`config.mk`:
```
export PLATFORM = asap7
export DESIGN_NAME = mem_block_responder
export DESIGN_NICKNAME = d
export VERILOG_FILES = /design/src/rtl/mem_pkg.sv /design/src/rtl/mem_line_buffer.sv /design/src/rtl/mem_block_responder.sv
export SDC_FILE = /design/constraint.sdc
export NUM_CORES = 1
export LEC_CHECK = 0
export ABC_CLOCK_PERIOD_IN_PS = 275
export BUFFER_PORTS_ARGS = -buffer_cell BUFx2_ASAP7_75t_R
export CORE_UTILIZATION = 49
export CORNER = TC
export DETAILED_ROUTE_END_ITERATION = 16
export MAX_ROUTING_LAYER = M5
export PLACE_DENSITY = 0.77
export REMOVE_ABC_BUFFERS = 1
export SLEW_MARGIN = 20
export SYNTH_ARGS = -nofsm -noshare
export SYNTH_HDL_FRONTEND = slang
export SYNTH_SLANG_ARGS = --single-unit
export TNS_END_PERCENT = 30
```
`constraint.sdc`:
```
# times in ps, capacitances in fF
create_clock -name clk -period 275 [get_ports clk]
set_input_delay 55 -clock clk [delete_from_list [all_inputs] [get_ports clk]]
set_output_delay 55 -clock clk [all_outputs]
set_load 3 [all_outputs]
```
`src/rtl/mem_pkg.sv`:
```
// Shared definitions for the memory-side line responder: widths, beat geometry,
// FSM state encoding and a helper that selects one word out of a cache line.
package mem_pkg;

    localparam int ADDR_WIDTH = 28;
    localparam int DATA_WIDTH = 32;
    localparam int BLOCK_SIZE = 256;
    localparam int BEATS      = BLOCK_SIZE / DATA_WIDTH;
    localparam int BEAT_WIDTH = $clog2(BEATS);
    localparam int TAG_WIDTH  = ADDR_WIDTH - BEAT_WIDTH;

    typedef enum logic [1:0] {
        IDLE       = 2'b00,
        READ_BEAT  = 2'b01,
        WRITE_BEAT = 2'b10,
        RESPOND    = 2'b11
    } state_t;

    function automatic logic [DATA_WIDTH-1:0] line_word(
        input logic [BLOCK_SIZE-1:0] line,
        input logic [BEAT_WIDTH-1:0] k
    );
        return line[int'(k) * DATA_WIDTH +: DATA_WIDTH];
    endfunction

endpackage

```
`src/rtl/mem_line_buffer.sv`:
```
// One cache line of storage: loaded whole when a request is accepted, patched
// one word at a time as read beats return, and read back one word at a time.
module mem_line_buffer
    import mem_pkg::*;
(
    input  logic                  clk,
    input  logic                  rst_n,
    input  logic                  load,
    input  logic [BLOCK_SIZE-1:0] load_line,
    input  logic                  word_we,
    input  logic [BEAT_WIDTH-1:0] word_idx,
    input  logic [DATA_WIDTH-1:0] word_data,
    output logic [BLOCK_SIZE-1:0] line_data,
    output logic [DATA_WIDTH-1:0] rd_word
);

    logic [BLOCK_SIZE-1:0] line_q;

    // A full-line load wins over a word patch; the two never coincide in the FSM.
    always_ff @(posedge clk or negedge rst_n) begin
        if (!rst_n) begin
            line_q <= '0;
        end else if (load) begin
            line_q <= load_line;
        end else if (word_we) begin
            line_q[int'(word_idx) * DATA_WIDTH +: DATA_WIDTH] <= word_data;
        end
    end

    assign line_data = line_q;
    assign rd_word   = line_word(line_q, word_idx);

endmodule

```
`src/rtl/mem_block_responder.sv`:
```
// Turns one 256-bit line read/write request into eight sequential 32-bit RAM
// beats, then pulses mem_ready with the line for a single cycle.
module mem_block_responder
    import mem_pkg::*;
(
    input  logic                  clk,
    input  logic                  rst_n,
    input  logic [ADDR_WIDTH-1:0] mem_addr,
    input  logic [BLOCK_SIZE-1:0] mem_wr,
    input  logic                  mem_rw,
    input  logic                  mem_valid,
    output logic [BLOCK_SIZE-1:0] mem_rd,
    output logic                  mem_ready,
    output logic [ADDR_WIDTH-1:0] ram_addr,
    output logic [DATA_WIDTH-1:0] ram_wdata,
    output logic                  ram_we,
    output logic                  ram_req,
    input  logic                  ram_ack,
    input  logic [DATA_WIDTH-1:0] ram_rdata
);

    state_t                state;
    state_t                state_next;
    logic [BEAT_WIDTH-1:0] beat;
    logic [BEAT_WIDTH-1:0] beat_next;
    logic [TAG_WIDTH-1:0]  tag;
    logic                  capture;
    logic                  word_we;
    logic                  busy;
    logic [BLOCK_SIZE-1:0] line_data;
    logic [DATA_WIDTH-1:0] rd_word;
    logic                  unused_addr_bits;

    // The low address bits select a beat, which this block generates itself.
    assign unused_addr_bits = ^mem_addr[BEAT_WIDTH-1:0];

    mem_line_buffer u_line_buffer (
        .clk       (clk),
        .rst_n     (rst_n),
        .load      (capture),
        .load_line (mem_wr),
        .word_we   (word_we),
        .word_idx  (beat),
        .word_data (ram_rdata),
        .line_data (line_data),
        .rd_word   (rd_word)
    );

    always_ff @(posedge clk or negedge rst_n) begin
        if (!rst_n) begin
            state <= IDLE;
            beat  <= '0;
            tag   <= '0;
        end else begin
            state <= state_next;
            beat  <= beat_next;
            if (capture) begin
                tag <= mem_addr[ADDR_WIDTH-1:BEAT_WIDTH];
            end
        end
    end

    // mem_valid is only looked at on an ack, so a beat in flight always finishes.
    always_comb begin
        state_next = state;
        beat_next  = beat;
        capture    = 1'b0;
        word_we    = 1'b0;
        case (state)
            IDLE: begin
                if (mem_valid) begin
                    capture    = 1'b1;
                    beat_next  = '0;
                    state_next = mem_rw ? WRITE_BEAT : READ_BEAT;
                end
            end
            READ_BEAT, WRITE_BEAT: begin
                if (ram_ack) begin
                    word_we   = (state == READ_BEAT);
                    beat_next = beat + BEAT_WIDTH'(1);
                    if (!mem_valid) begin
                        state_next = IDLE;
                        beat_next  = '0;
                    end else if (beat == BEAT_WIDTH'(BEATS - 1)) begin
                        state_next = RESPOND;
                    end
                end
            end
            RESPOND: begin
                state_next = IDLE;
            end
            default: begin
                state_next = IDLE;
            end
        endcase
    end

    assign busy      = (state == READ_BEAT) || (state == WRITE_BEAT);
    assign ram_req   = busy;
    assign ram_we    = (state == WRITE_BEAT);
    assign ram_addr  = busy ? {tag, beat} : '0;
    assign ram_wdata = busy ? rd_word : '0;
    assign mem_ready = (state == RESPOND);
    assign mem_rd    = mem_ready ? line_data : '0;

endmodule

```
==> results.md, run 1 <==
Floorplan:
- The starting density of the core is 49.72%.
- The count of pins on the block boundary is 640.
- The floorplan step defined a core boundary enclosing ~570 sq um.
- The floorplan step defined a die boundary enclosing 678.2 sq um.
- The die outline height is 26.04 um.
- The die extent in x is around 26 um.
- The cell row count is 88.

Final layout:
- The top cell types in the final layout, fill and taps aside, are 706 x BUFx2, 286 x DFFASRHQNx1, 286 x TIEHIx1.
- The number of inserted diodes is 0.
- At the end of the flow the core is filled with cells to 73.84%.
- The most common cell after layout, fill and taps aside is BUFx2.
- The area overhead of the layout relative to synthesis is 48.51%.
- Across the whole layout, storage elements account for about 110 sq um.
- The area taken by multi-input logic gates is about 160 sq um.
- The share of layout cells above drive strength 1 is 54.16%.
- The filler cell count is 2206.
- The count of nets after finishing is ~3700.

STA:
- Setup repair after global routing could not meet its margin everywhere.
- Dividing the final minimum period by the clock period gives 154.5%.
- The number of max-slew violations in the final report is 0.
- The routed design could run at a clock period as short as 425.0 ps.
- The post-route worst setup slack is -150.0 ps.
- The highest clock rate is 2353 MHz.
- Setup violations remaining at the end of the flow were counted as ~600.
- At the pin with the least slew margin, the transition time is 187.4 ps.
- The final-layout worst hold slack is -0.03080 ps.
- The worst clock skew on the final layout is 7.758 ps.
- The count of endpoints failing hold in the final timing report came to 1.
- In this run the tightest slew margin relative to its limit is 41.43%.

Clock network:
- The clock transition at the registers of the reported paths is 24 ps.
- The longest clock path from root to sink contains 3 buffers.
- TritonCTS built the clock tree.
- The deepest level of the CTS H-tree is 1.
- The sink count of the clock tree is 286.
- In this run the clock root is driven by a BUFx8.
- The number of CTS-inserted buffers is 18.
- The clock latency of the later-clocked register in the worst-skew pair is around 90 ps.

Routing:
- The post-route antenna net violation count is 0.
- For this block, the routed nets add up to between 10 and 15 mm of wire.
- The number of remaining DRC errors is 0.
- The per-cell routed wire length is roughly 3.3 um.
- The detailed router's first-iteration violation count is between 1000 and 1500.
- The detailed-route via count is 29790.
- The routed length on M3 is a little under 6 mm.
- Wire segments on M4 add up to about 2.2 mm in the final route.
- For this block, wires on M2 add up to roughly 3.2 mm.
- In the routed layout, each cell is associated on average with a via count of ~8.4.
- Before antenna repair, the detailed router went through 6 iterations.

Worst setup path:
- The cell with the biggest individual delay on the critical path is DFFASRHQNx1.
- The endpoint identified for the worst register-to-register timing path is u_line_buffer.line_data[90]$_DFFE_PN0P_.
- The timing startpoint of the critical path is beat[0]$_DFFE_PN0P_.
- The reg-to-reg critical path startpoint is beat[0]$_DFFE_PN0P_.
- The worst register-to-register path has a depth of 8.
- The slack of the worst reg-to-reg path is -70 ps.
- The most critical setup path has its endpoint at ram_wdata[4].
- STA classifies the critical path endpoint as an output pin.
- Traced cell by cell, the critical path runs through BUFx6f -> BUFx12f -> BUFx4f -> OA211x2 -> OA21x2 -> AO21x2 -> BUFx2.
- The critical path required time is between 200 and 250 ps.
- For the worst setup path, the data arrival time is 370 ps.
- The longest individual stage delay on the worst path is 61 ps.
- The type of the worst setup path is reg2out.
- The launching element type of the critical path is a register.
- The largest driver fanout on the critical path is 14.

GRT:
- The first global-routing pass estimated 15.48 mm of wire.
- The number of global-route vias before repair is about 26000.
- The total track usage is 24.09%.
- Entering global routing, the biggest net connects 46 pins.
- Global routing finished with a remaining overflow of 0.

Placement:
- OpenSTA, run right after detailed placement, puts the worst setup slack at -48.77 ps.
- Routability-driven placement finished with a final weighted congestion of between 0.7 and 0.8.
- Port buffering added 636 buffers.
- The detailed-placement wirelength estimate is ~7.5 mm.

Run status:
- The checks that failed: negative hold slack, negative setup slack.
- The run finished, with violations left.

Synth:
- The proportion of synthesized flip-flops having asynchronous set or reset is 100.0%.
- The share of the yosys chip area belonging to registers is about two fifths.
- The post-synthesis cell type count is 41.
- The total of warnings raised by yosys is 1.
- In the synthesized netlist the dominant register cell turns out to be DFFASRHQNx1.
- The average instance in the mapped netlist occupies around 0.14 sq um.
- The synthesis-stage register bit count is roughly 290.
- The mapped cell area is 283.2 sq um.
- Synthesis produced 2090 cells.

Power:
- The power density of the placed cells is 19380 nW/um^2.
- Combinational cells account for approximately three fifths of the total power.
- The design internal power is between 4 and 5 mW.
- The share of total power in sequential cells is ~29%.
- The leakage component of the power is about 420 nW.
- The portion of total power attributed to the clock network is roughly an eighth.
- The power spent charging and discharging nets is 3.253 mW.
- The worst voltage drop across the vdd grid is slightly above 7 mV.
- The proportion of total power due to net switching is between 30% and 40%.

Min path:
- The worst hold path begins at mem_addr[25].
- The classification of the worst-slack hold path is in2reg.

Job:
- The tool flagged a number of max-cap violations equal to 0.
power by group through the flow:
stage / Combinational, mW / Clock [mW] / Sequential, mW
2_1_floorplan: 2.48 / 0 / 2.33
3_3_place_gp: 3.90 / 0 / 2.35
3_5_place_dp: 3.96 / 0 / 2.35
4_1_cts: 4.32 / 0.971 / 2.33
5_1_grt: 4.91 / 1.01 / 2.38
6_report: 4.81 / 0.983 / 2.36
flip-flops by register name, indices dropped and copies added (netlist names):
register	cells
u_line_buffer.line_data	256
tag	25
beat	3
state	2
cells by family (layout without fill, tap and decap cells):
| group | Yosys count | in the layout | share of synthesized area (%) |
|---|---|---|---|
| AO/OA/AOI/OAI | 794 | 794 | 32.39 |
| XOR/XNOR | 1 | 1 | 0.05663 |
| other | 1 | 286 | 0.01544 |
| buffers and inverters | 365 | 1380 | 8.931 |
| AND/OR/NAND/NOR | 643 | 643 | 20.33 |
| flip-flops | 286 | 286 | 38.28 |
critical path: cells and delay by family (launching register included):
family / cells / cell delay (ps)
buf+inv: 4 / 112
compound gates: 3 / 87
flops: 1 / 61
synth_stat cells, types with 7 or more instances:
cell | count | share of area [%]
OAI21x1 | 33 | 1.4
OR3x1 | 12 | 0.37
NOR2x1 | 225 | 6.9
BUFx6f | 10 | 0.51
OA21x2 | 68 | 2.5
BUFx12f | 7 | 0.65
AO221x1 | 77 | 4.0
AOI21x1 | 92 | 3.8
AND3x2 | 30 | 1.1
BUFx3 | 40 | 1.2
OA211x2 | 100 | 4.1
AND3x1 | 11 | 0.34
INVx1 | 144 | 2.2
OA22x2 | 112 | 5.8
DFFASRHQNx1 | 286 | 38
AND2x2 | 212 | 6.5
BUFx2 | 155 | 4.0
AO32x1 | 90 | 3.7
NAND2x1 | 132 | 4.1
AO21x1 | 187 | 5.8
AO21x2 | 27 | 0.97
per-stage QoR:
step / total power [mW] / hold slack [ps] / area [sq um] / instances / TNS [ps]
after floorplan: 4.810 / 33.84 / 276.9 / 2157 / -443940
after global placement: 6.249 / 65.75 / 355.4 / 3196 / -11389
after detailed placement: 6.311 / 65.99 / 355.4 / 3196 / -12259
after CTS: 7.622 / 0.07454 / 392.0 / 3515 / -45291
after global routing: 8.298 / -2.538 / 420.6 / 3566 / -46810
final: 8.153 / -0.03080 / 420.6 / 3566 / -44640
per-layer routing:
metal | GRT usage, % | part of all wire, % | up-vias
M4 | 6.268 | 18 | 624
M3 | 38.47 | 49 | 3969
M6 | - | 0 | 0
M1 | - | - | 9639
M2 | 40.75 | 27 | 15550
M5 | 4.970 | 5.0 | 0
M7 | - | 0 | -
timing repair:
item                       CTS  global route
setup buffers                9            21
setup endpoints to repair  575           603
gates cloned                24            20
resized for setup          187           517
hold buffers               254            12
hold endpoints to repair   274            12
pin swaps                    0             3
how the worst min path moves through the flow:
stage          slack, ps                                        to  cells after the start
3_5_place_dp          66    u_line_buffer.line_data[4]$_DFFE_PN0P_                      1
3_3_place_gp          66    u_line_buffer.line_data[4]$_DFFE_PN0P_                      1
2_1_floorplan         34                       beat[0]$_DFFE_PN0P_                      0
4_1_cts             0.07   u_line_buffer.line_data[49]$_DFFE_PN0P_                      3
5_1_grt               -3  u_line_buffer.line_data[172]$_DFFE_PN0P_                      2
6_report           -0.03                       tag[22]$_DFFE_PN0P_                      3
layout make-up:
class | instances | share of cell area, %
repair buffers | 1198 | 28.96
clock buffers | 23 | 1.494
clock inverters | 9 | 0.2426
repair inverters | 3 | 0.1040
inverters | 147 | 1.588
multi-input cells | 1438 | 37.64
tie cells | 286 | 2.974
flip-flops and latches | 286 | 25.77
well taps | 176 | 1.220
(Power assumes the default switching activity.)
==> run 2: changes to the inputs <==
--- a/config.mk
+++ b/config.mk
@@ -5,13 +5,14 @@
 export SDC_FILE = /design/constraint.sdc
 export NUM_CORES = 1
 export LEC_CHECK = 0
+export ABC_AREA = 1
 export ABC_CLOCK_PERIOD_IN_PS = 275
 export BUFFER_PORTS_ARGS = -buffer_cell BUFx2_ASAP7_75t_R
-export CORE_UTILIZATION = 49
+export CORE_UTILIZATION = 50
 export CORNER = TC
 export DETAILED_ROUTE_END_ITERATION = 16
 export MAX_ROUTING_LAYER = M5
-export PLACE_DENSITY = 0.77
+export PLACE_DENSITY = 0.78
 export REMOVE_ABC_BUFFERS = 1
 export SLEW_MARGIN = 20
 export SYNTH_ARGS = -nofsm -noshare
==> results.md, run 2 <==
Run status:
- The run finished, with violations left.
- The final reports fail on negative setup slack.

Routing:
- The M2 wire length is 3.380 mm (+5.3%).
- The detailed-route via count is 29620 (-0.54%).
- The per-cell via count in the routed design is 7.637 (-8.6%).
- The total routed wirelength is 11.84 mm (about the same).
- The number of remaining DRC errors is 0 (unchanged).
- The wire length on M4 is 2.056 mm (-5.9%).
- The detailed router's first-iteration violation count is 572 (-48%).
- The first-pass iteration count of the detailed router came to 4 (-2).
- The topmost layer with routed signal wires is M5.
- The post-route antenna net violation count came to 0 (unchanged).
- The routed length on M3 was 5.844 mm (about the same).
- The per-cell routed wire length is 3.053 um (-8.0%).

STA:
- The highest clock rate is 2424 MHz (+3.0%).
- The minimum clock period is 412.5 ps (-12.53 ps).
- The post-route worst setup slack is -137.5 ps (+12.52 ps).
- The count of endpoints failing hold in the final timing report is 0 (-1).
- Setup repair after global routing could not meet its margin everywhere.
- The final clock period utilization by the worst path is 150.0% (-4.6 points).
- The setup-violating endpoint count in the final report came to 605 (+2.4%).
- The worst clock skew on the final layout is 7.893 ps (+0.1350 ps).
- The number of max-slew violations in the final report is 0 (unchanged).
- The worst slew margin relative to its limit is 35.41% (-6.0 points).
- The sum of negative setup slack came to -41529 ps (+3111 ps).
- The slew of the pin with the lowest slew margin was 206.7 ps (+19.24 ps).
- The final-layout worst hold slack is 3.772 ps (+3.803 ps).

Floorplan:
- The count of pins on the block boundary came to 640 (unchanged).
- The area of the core is 610.3 sq um (+7.1%).
- The die extent in x came to 26.91 um (+3.3%).
- The die outline height came to 26.91 um (+3.3%).
- The starting density of the core is 50.85% (+1.1 points).
- The area of the die came to 724.3 sq um (+6.8%).
- The cell row count is 91 (+3.4%).

Synth:
- The proportion of synthesized flip-flops having asynchronous set or reset is 100.0% (unchanged).
- The compound-cell area share of the yosys netlist came to 22.12% (-10 points).
- The cell taking the most area after synthesis is DFFASRHQNx1.
- In the post-synthesis netlist, the biggest area contributors are DFFASRHQNx1 35%, NAND2x1 13%, AND2x2 13%, AOI21x1 8.4%, OAI22x1 6.0%.
- The gate count of the mapped netlist is 2519 (+21%).
- The post-synthesis cell type count came to 27 (-34%).
- The most common cell in the netlist is NAND2x1.
- The synthesis-stage register bit count came to 286 (unchanged).
- The mapped cell area was 310.3 sq um (+9.6%).
- The per-instance average area after synthesis is 0.1232 sq um (-9.1%).
- The total of warnings raised by yosys came to 1 (unchanged).
- The share of the yosys chip area belonging to registers is 34.94% (-3.3 points).
- The post-synthesis share of cell area spent on and, or, nand and nor gates was 33.29% (+13 points).
- The portion of synthesized cell area occupied by the leading cell type is 34.94% (-3.3 points).
- The parity-gate share of the synthesized area counting xor and xnor cells is 0.1034% (+0.047 points).
- Sorting the synthesized cells by how often they occur yields 464 x NAND2x1, 454 x AND2x2, 328 x INVx1.
- The synthesized-area fraction occupied by adder cells came to 0% (unchanged).
- In the synthesized netlist the dominant register cell turns out to be DFFASRHQNx1.
- The combinational family with the most area after synthesis is simple AND/OR/NAND/NOR gates.

Final layout:
- The non-filler instance count after layout was 3879 (+8.8%).
- The area overhead of the layout relative to synthesis is 44.04%.
- The most common cell after layout, fill and taps aside is BUFx2.
- The number of flip-flops under the largest register name was 256 (unchanged).
- The number of inserted diodes was 0 (unchanged).
- The count of nets after finishing is 4008 (+8.4%).
- The top cell types in the final layout, fill and taps aside, are 541 x BUFx2, 462 x NAND2x1, 327 x INVx1.
- The share of layout cells above drive strength 1 is 43.01% (-11 points).
- The core utilization of the finished layout is 73.24% (-0.60 points).

Worst setup path:
- The category of cells accounting for the largest share of critical-path delay is buffers and inverters.
- The reg-to-reg critical path startpoint is state[0]$_DFFE_PN0P_.
- The worst setup path is launched from a register.
- The number of cell instances on the worst register-to-register path is 8 (unchanged).
- The number of buffer and inverter instances along the worst setup path is 4 (unchanged).
- In this run the critical register-to-register path is captured at u_line_buffer.line_data[139]$_DFFE_PN0P_.
- The element type at the critical path end is an output pin.
- Among all stages on the critical path, the largest delay is contributed by DFFASRHQNx1.
- The cell that appears most often on the critical path is BUFx3.
- The longest individual stage delay on the worst path came to 78 ps (+17 ps).
- The worst endpoint data arrival time was 357 ps (-13 ps).
- The critical path required time is 220 ps (about the same).
- The largest driver fanout on the critical path is 19 (+5).
- The slack of the worst reg-to-reg path is -59 ps (+11 ps).
- The signal on the critical path passes through BUFx3 -> INVx3 -> NAND2x2 -> BUFx12f -> OAI22x1 -> OAI21x1 -> NAND2x1 -> BUFx3.
- The critical path in this run is classified as reg2out.

Clock network:
- The clock transition at the registers of the reported paths is 17 ps (-6 ps).
- The sink count of the clock tree is 286 (unchanged).
- Clock tree synthesis selected as its root buffer the cell BUFx8.
- The clock tree from TritonCTS is done.
- The maximum clock insertion buffer count was 3 (unchanged).
- The number of CTS-inserted buffers was 17 (-1).
- The deepest level of the CTS H-tree is 1 (unchanged).
- The clock latency of the later-clocked register in the worst-skew pair is 86 ps (-4 ps).

Job:
- The number of max-cap violations is 0 (unchanged).

Power:
- The total design power is 10.12 mW (+24%).
- The power density of the placed cells is 22640 nW/um^2 (+17%).
- The worst voltage drop across the vdd grid is 10.04 mV (+42%).
- The leakage component of the power is 465.1 nW (+11%).

Placement:
- The detailed-placement wirelength estimate is 8.154 mm (+8.1%).
- The final weighted congestion in routability-driven placement came to 0.7163 (+0.13%).
- The number of cells after detailed placement came to 3631 (+14%).
- The number of buffers added on ports came to 636 (unchanged).

GRT:
- The sum of overflow across all layers after global routing was 0 (unchanged).
- The wire length of the first global-routing pass is 16.08 mm (+3.9%).
- The number of global-route vias before repair was 26570 (+2.4%).
- The total track usage was 23.36% (-0.73 points).
- The largest net degree at the start of global routing is 54 (+17%).

Min path:
- The min-delay analysis places its worst path in the category in2reg.
- The startpoint of the tightest hold check path is mem_wr[123].
- The worst hold path terminates at u_line_buffer.line_data[123]$_DFFE_PN0P_.
- The worst hold path cell count is 4 (+1).
[run 2: cell count changes in the layout (fill, tap and decap cells not counted), moves of 100 or more]
cell     delta
NAND2x1   +333
INVx1     +185
OA22x2    -112
AND2x2    +155
OAI22x1   +128
AOI21x1   +131
BUFx2     -165
AO21x1    -158
OA211x2   -100
[run 2: layer usage]
layer,up-vias,global-route usage (%)
M7,-,-
M6,0,-
M5,0,5.234
M4,570,7.730
M3,3411,36.60
M2,15630,38.38
M1,10010,-
[run 2: how the worst max path moves through the flow]
stage | startpoint | endpoint | cells past startpoint
finish | beat[1]$_DFFE_PN0P_ | ram_wdata[29] | 8
global placement | beat[1]$_DFFE_PN0P_ | ram_wdata[25] | 7
CTS | beat[1]$_DFFE_PN0P_ | ram_wdata[19] | 9
detailed placement | beat[1]$_DFFE_PN0P_ | ram_wdata[25] | 7
floorplan | state[1]$_DFFE_PN0P_ | u_line_buffer.line_data[223]$_DFFE_PN0P_ | 5
global route | beat[1]$_DFFE_PN0P_ | ram_wdata[28] | 9
[run 2: area by class of cell]
class	instances	area (sq um)
clock buffers	22	5.745
clock inverters	7	1.064
fillers	2499	163.3
inverters	334	14.77
multi-input cells	1710	184.1
flip-flops and latches	286	108.4
well taps	182	5.307
tie cells	286	12.51
repair buffers	1051	115.0
repair inverters	1	0.05832
[run 2: kinds of logic after synthesis]
| kind of cell | after synthesis |
|---|---|
| other | 1 |
| AO/OA/AOI/OAI | 557 |
| flip-flops | 286 |
| XOR/XNOR | 2 |
| AND/OR/NAND/NOR | 1151 |
| buffers and inverters | 522 |
[run 2: report_power, final]
part           total, mW  internal (mW)  leakage, nW  switching (mW)
clock              0.914          0.451         9.64           0.463
sequential          2.61           2.08         48.6           0.532
combinational       6.59           2.84          407            3.75
[run 2: metrics by stage]
stage,worst slack (ps),area [sq um]
after global routing,-148.2,447.0
after CTS,-127.6,418.2
final,-137.5,447.0
after floorplan,-818.3,307.9
after global placement,-41.19,384.2
after detailed placement,-48.26,384.2
[run 2: repair_timing]
action                                  4_1_cts  5_1_grt
pin swaps                                    13       26
resized for setup                           324      496
hold buffers                                129       17
setup buffers                                18       22
endpoints found under the setup margin      575      605
endpoints found under the hold margin       162       17
gates cloned                                 20       19
[run 2: tightest hold or removal path, stage by stage]
cell and delay, ps:
BUFx2 15, AND2x2 20, AOI21x1 9, NAND2x1 7
==> run 3: changes to the inputs <==
--- a/config.mk
+++ b/config.mk
@@ -11,7 +11,6 @@
 export CORE_UTILIZATION = 50
 export CORNER = TC
 export DETAILED_ROUTE_END_ITERATION = 16
-export MAX_ROUTING_LAYER = M5
 export PLACE_DENSITY = 0.78
 export REMOVE_ABC_BUFFERS = 1
 export SLEW_MARGIN = 20
==> results.md, run 3 (synthesis results as in run 2) <==
Run status:
- The run finished, with violations left.
- The final reports fail on negative setup slack.

GRT:
- The sum of overflow across all layers after global routing is 0 (unchanged).
- The largest net degree at the start of global routing is 46 (-15%).
- The wire length of the first global-routing pass is 16.71 mm (+3.9%).
- The total track usage is 18.64% (-4.7 points).
- The number of global-route vias before repair is 27630 (+4.0%).

STA:
- Setup repair after global routing could not meet its margin everywhere.
- The setup-violating endpoint count in the final report is 605 (unchanged).
- The worst clock skew on the final layout is 10.61 ps (+2.719 ps).
- The post-route worst setup slack is -120.1 ps (+17.37 ps).
- The minimum clock period is 395.1 ps (-17.37 ps).
- The number of max-slew violations in the final report is 0 (unchanged).
- The slew of the pin with the lowest slew margin is 218.9 ps (+12.19 ps).
- The count of endpoints failing hold in the final timing report is 0 (unchanged).
- The highest clock rate is 2531 MHz (+4.4%).
- The worst slew margin relative to its limit is 31.60% (-3.8 points).
- The final clock period utilization by the worst path is 143.7% (-6.3 points).

Routing:
- The detailed router's first-iteration violation count is 506 (-12%).
- The post-route antenna net violation count is 0 (unchanged).
- The total routed wirelength is 12.23 mm (+3.3%).
- The detailed-route via count is 30410 (+2.7%).
- The first-pass iteration count of the detailed router is 4 (unchanged).
- The per-cell routed wire length is 3.087 um (+1.1%).
- The number of remaining DRC errors is 0 (unchanged).
- The per-cell via count in the routed design came to 7.673 (+0.48%).

Power:
- The worst voltage drop across the vdd grid is 12.81 mV (+28%).
- The proportion of total power due to net switching came to 46.66% (-0.21 points).
- The combinational share of power is 64.8% (-0.3 points).
- The power spent charging and discharging nets is 4.799 mW (+1.2%).
- The power density of the placed cells is 22600 nW/um^2 (-0.20%).
- The portion of total power attributed to the clock network was 9.8% (+0.8 points).
- The share of total power in sequential cells was 25.4% (-0.4 points).
- The design internal power is 5.485 mW (+2.0%).
- The leakage component of the power is 478.3 nW (+2.8%).

Floorplan:
- The cell row count is 91 (unchanged).
- The area of the core is 610.3 sq um (unchanged).
- The count of pins on the block boundary is 640 (unchanged).
- The area of the die was 724.3 sq um (unchanged).
- The die outline height is 26.91 um (unchanged).
- The die extent in x came to 26.91 um (unchanged).
- The starting density of the core is 50.85% (unchanged).

Clock network:
- The maximum clock insertion buffer count came to 3 (unchanged).
- The root buffer cell chosen for the clock tree is BUFx8.
- The number of CTS-inserted buffers is 18 (+1).
- The clock tree from TritonCTS is done.
- The deepest level of the CTS H-tree is 1 (unchanged).
- The sink count of the clock tree came to 286 (unchanged).
- The clock transition at the registers of the reported paths is 24 ps (+7 ps).
- The clock latency of the later-clocked register in the worst-skew pair is 90 ps (+4 ps).

Final layout:
- The number of inserted diodes came to 0 (unchanged).
- The filler cell count is 2394 (-4.2%).
- The area overhead of the layout relative to synthesis is 46.66%.
- The most common cell after layout, fill and taps aside is BUFx2.
- The library cells used most frequently in the layout, excluding fill and tap cells, are 581 x BUFx2, 463 x NAND2x1, 327 x INVx1.
- The count of nets after finishing was 4090 (+2.0%).
- The post-route cell area is 455.1 sq um (+1.8%).
- The number of flip-flops under the largest register name came to 256 (unchanged).
- The share of layout cells above drive strength 1 is 44.30% (+1.3 points).
- The core utilization of the finished layout is 74.57% (+1.3 points).

Placement:
- The number of buffers added on ports is 636 (unchanged).
- The placed standard-cell area was 384.7 sq um (+0.11%).
- The final weighted congestion in routability-driven placement is 0.6230 (-13%).
- The detailed-placement wirelength estimate is 8.156 mm (about the same).

Worst setup path:
- The largest driver fanout on the critical path was 9 (-10).
- The element type at the critical path end is an output pin.
- The cell that appears most often on the critical path is BUFx3.
- The critical path required time was 220 ps (about the same).
- The signal on the critical path passes through BUFx3 -> INVx3 -> NAND2x2 -> BUFx12f -> BUFx6f -> OAI22x1 -> OAI21x1 -> NAND2x1 -> BUFx3.
- The critical path is of the reg2out type.
- The slack of the worst reg-to-reg path is -66 ps (-7 ps).
- The end of the worst register-to-register path is u_line_buffer.line_data[33]$_DFFE_PN0P_.
- The number of cell instances on the worst register-to-register path is 8 (unchanged).
- The reg-to-reg critical path startpoint is state[0]$_DFFE_PN0P_.
- The worst endpoint data arrival time is 340 ps (-17 ps).
- The launching element type of the critical path is a register.
- The longest individual stage delay on the worst path is 63 ps (-15 ps).
- The cell with the biggest individual delay on the critical path is DFFASRHQNx1.

Min path:
- The startpoint identified for the worst hold timing path is mem_wr[150].
- The worst hold path cell count came to 4 (unchanged).
- The hold path endpoint is u_line_buffer.line_data[150]$_DFFE_PN0P_.
- The classification of the worst-slack hold path is in2reg.

Job:
- The number of max-cap violations is 0 (unchanged).
## run 3: cell count changes in the layout (fill, tap and decap cells not counted), sizes merged
cell	previous run	this run
INV	340	342
CKINVDC	2	0
BUF	1073	1157
## run 3: worst max path at each step
stage,cells past startpoint,endpoint,from
finish,9,ram_wdata[25],beat[0]$_DFFE_PN0P_
global route,9,ram_wdata[25],beat[0]$_DFFE_PN0P_
CTS,8,ram_wdata[25],beat[0]$_DFFE_PN0P_
detailed placement,8,ram_wdata[25],beat[0]$_DFFE_PN0P_
global placement,8,ram_wdata[25],beat[0]$_DFFE_PN0P_
floorplan,5,u_line_buffer.line_data[223]$_DFFE_PN0P_,state[1]$_DFFE_PN0P_
## run 3: through the flow
step                instances  setup TNS, ps  total power [mW]  hold slack, ps  worst slack, ps
finish                   3963         -46652             10.28          0.5686           -120.1
global route             3963         -51809             10.50          -1.289           -136.3
CTS                      3914         -41003             9.665         0.01660           -115.5
detailed placement       3641          -8385             8.013           65.54           -34.16
global placement         3641          -6374             7.941           66.78           -29.49
floorplan                2616        -354317             6.200           33.84           -818.3
## run 3: what timing repair did
action,in CTS,in global routing
gates resized for setup,465,422
endpoints found under the setup margin,589,605
setup buffers,32,25
endpoints found under the hold margin,202,22
hold buffers,182,22
gates cloned,27,13
pin swaps,11,15
## run 3: critical path, delay by kind of cell (launching register included)
family / cells / cell delay (ps)
AND/OR/NAND/NOR: 2 / 35
flip-flops: 1 / 63
buffers and inverters: 5 / 112
AO/OA/AOI/OAI: 2 / 30
## run 3: power by group through the flow
| stage | Sequential (mW) | Combinational (mW) | Clock [mW] |
|---|---|---|---|
| after floorplan | 2.53 | 3.67 | 0 |
| after global routing | 2.63 | 6.84 | 1.03 |
| final | 2.61 | 6.67 | 1.01 |
| after detailed placement | 2.61 | 5.40 | 0 |
| after global placement | 2.60 | 5.34 | 0 |
| after CTS | 2.59 | 6.09 | 0.991 |
## run 3: area by class of cell
class	instances	area (sq um)	area share, %
Timing Repair Buffer	1132	122.3	26.87
Clock buffer	25	6.721	1.477
Tap cell	182	5.307	1.166
Multi-Input combinational cell	1710	184.4	40.51
Inverter	334	14.81	3.255
Sequential cell	286	108.4	23.82
Timing Repair inverter	1	0.07290	0.01602
Tie cell	286	12.51	2.749
Clock inverter	7	0.6269	0.1378
## run 3: metal layers
layer | wire, um | track usage, % | vias up
M1 | - | - | 10180
M2 | 3271 | 39.63 | 15810
M3 | 5989 | 38.46 | 3686
M4 | 2213 | 7.323 | 720
M5 | 749 | 5.963 | 16
M6 | 10 | 0 | 2
M7 | 0 | 0 | -
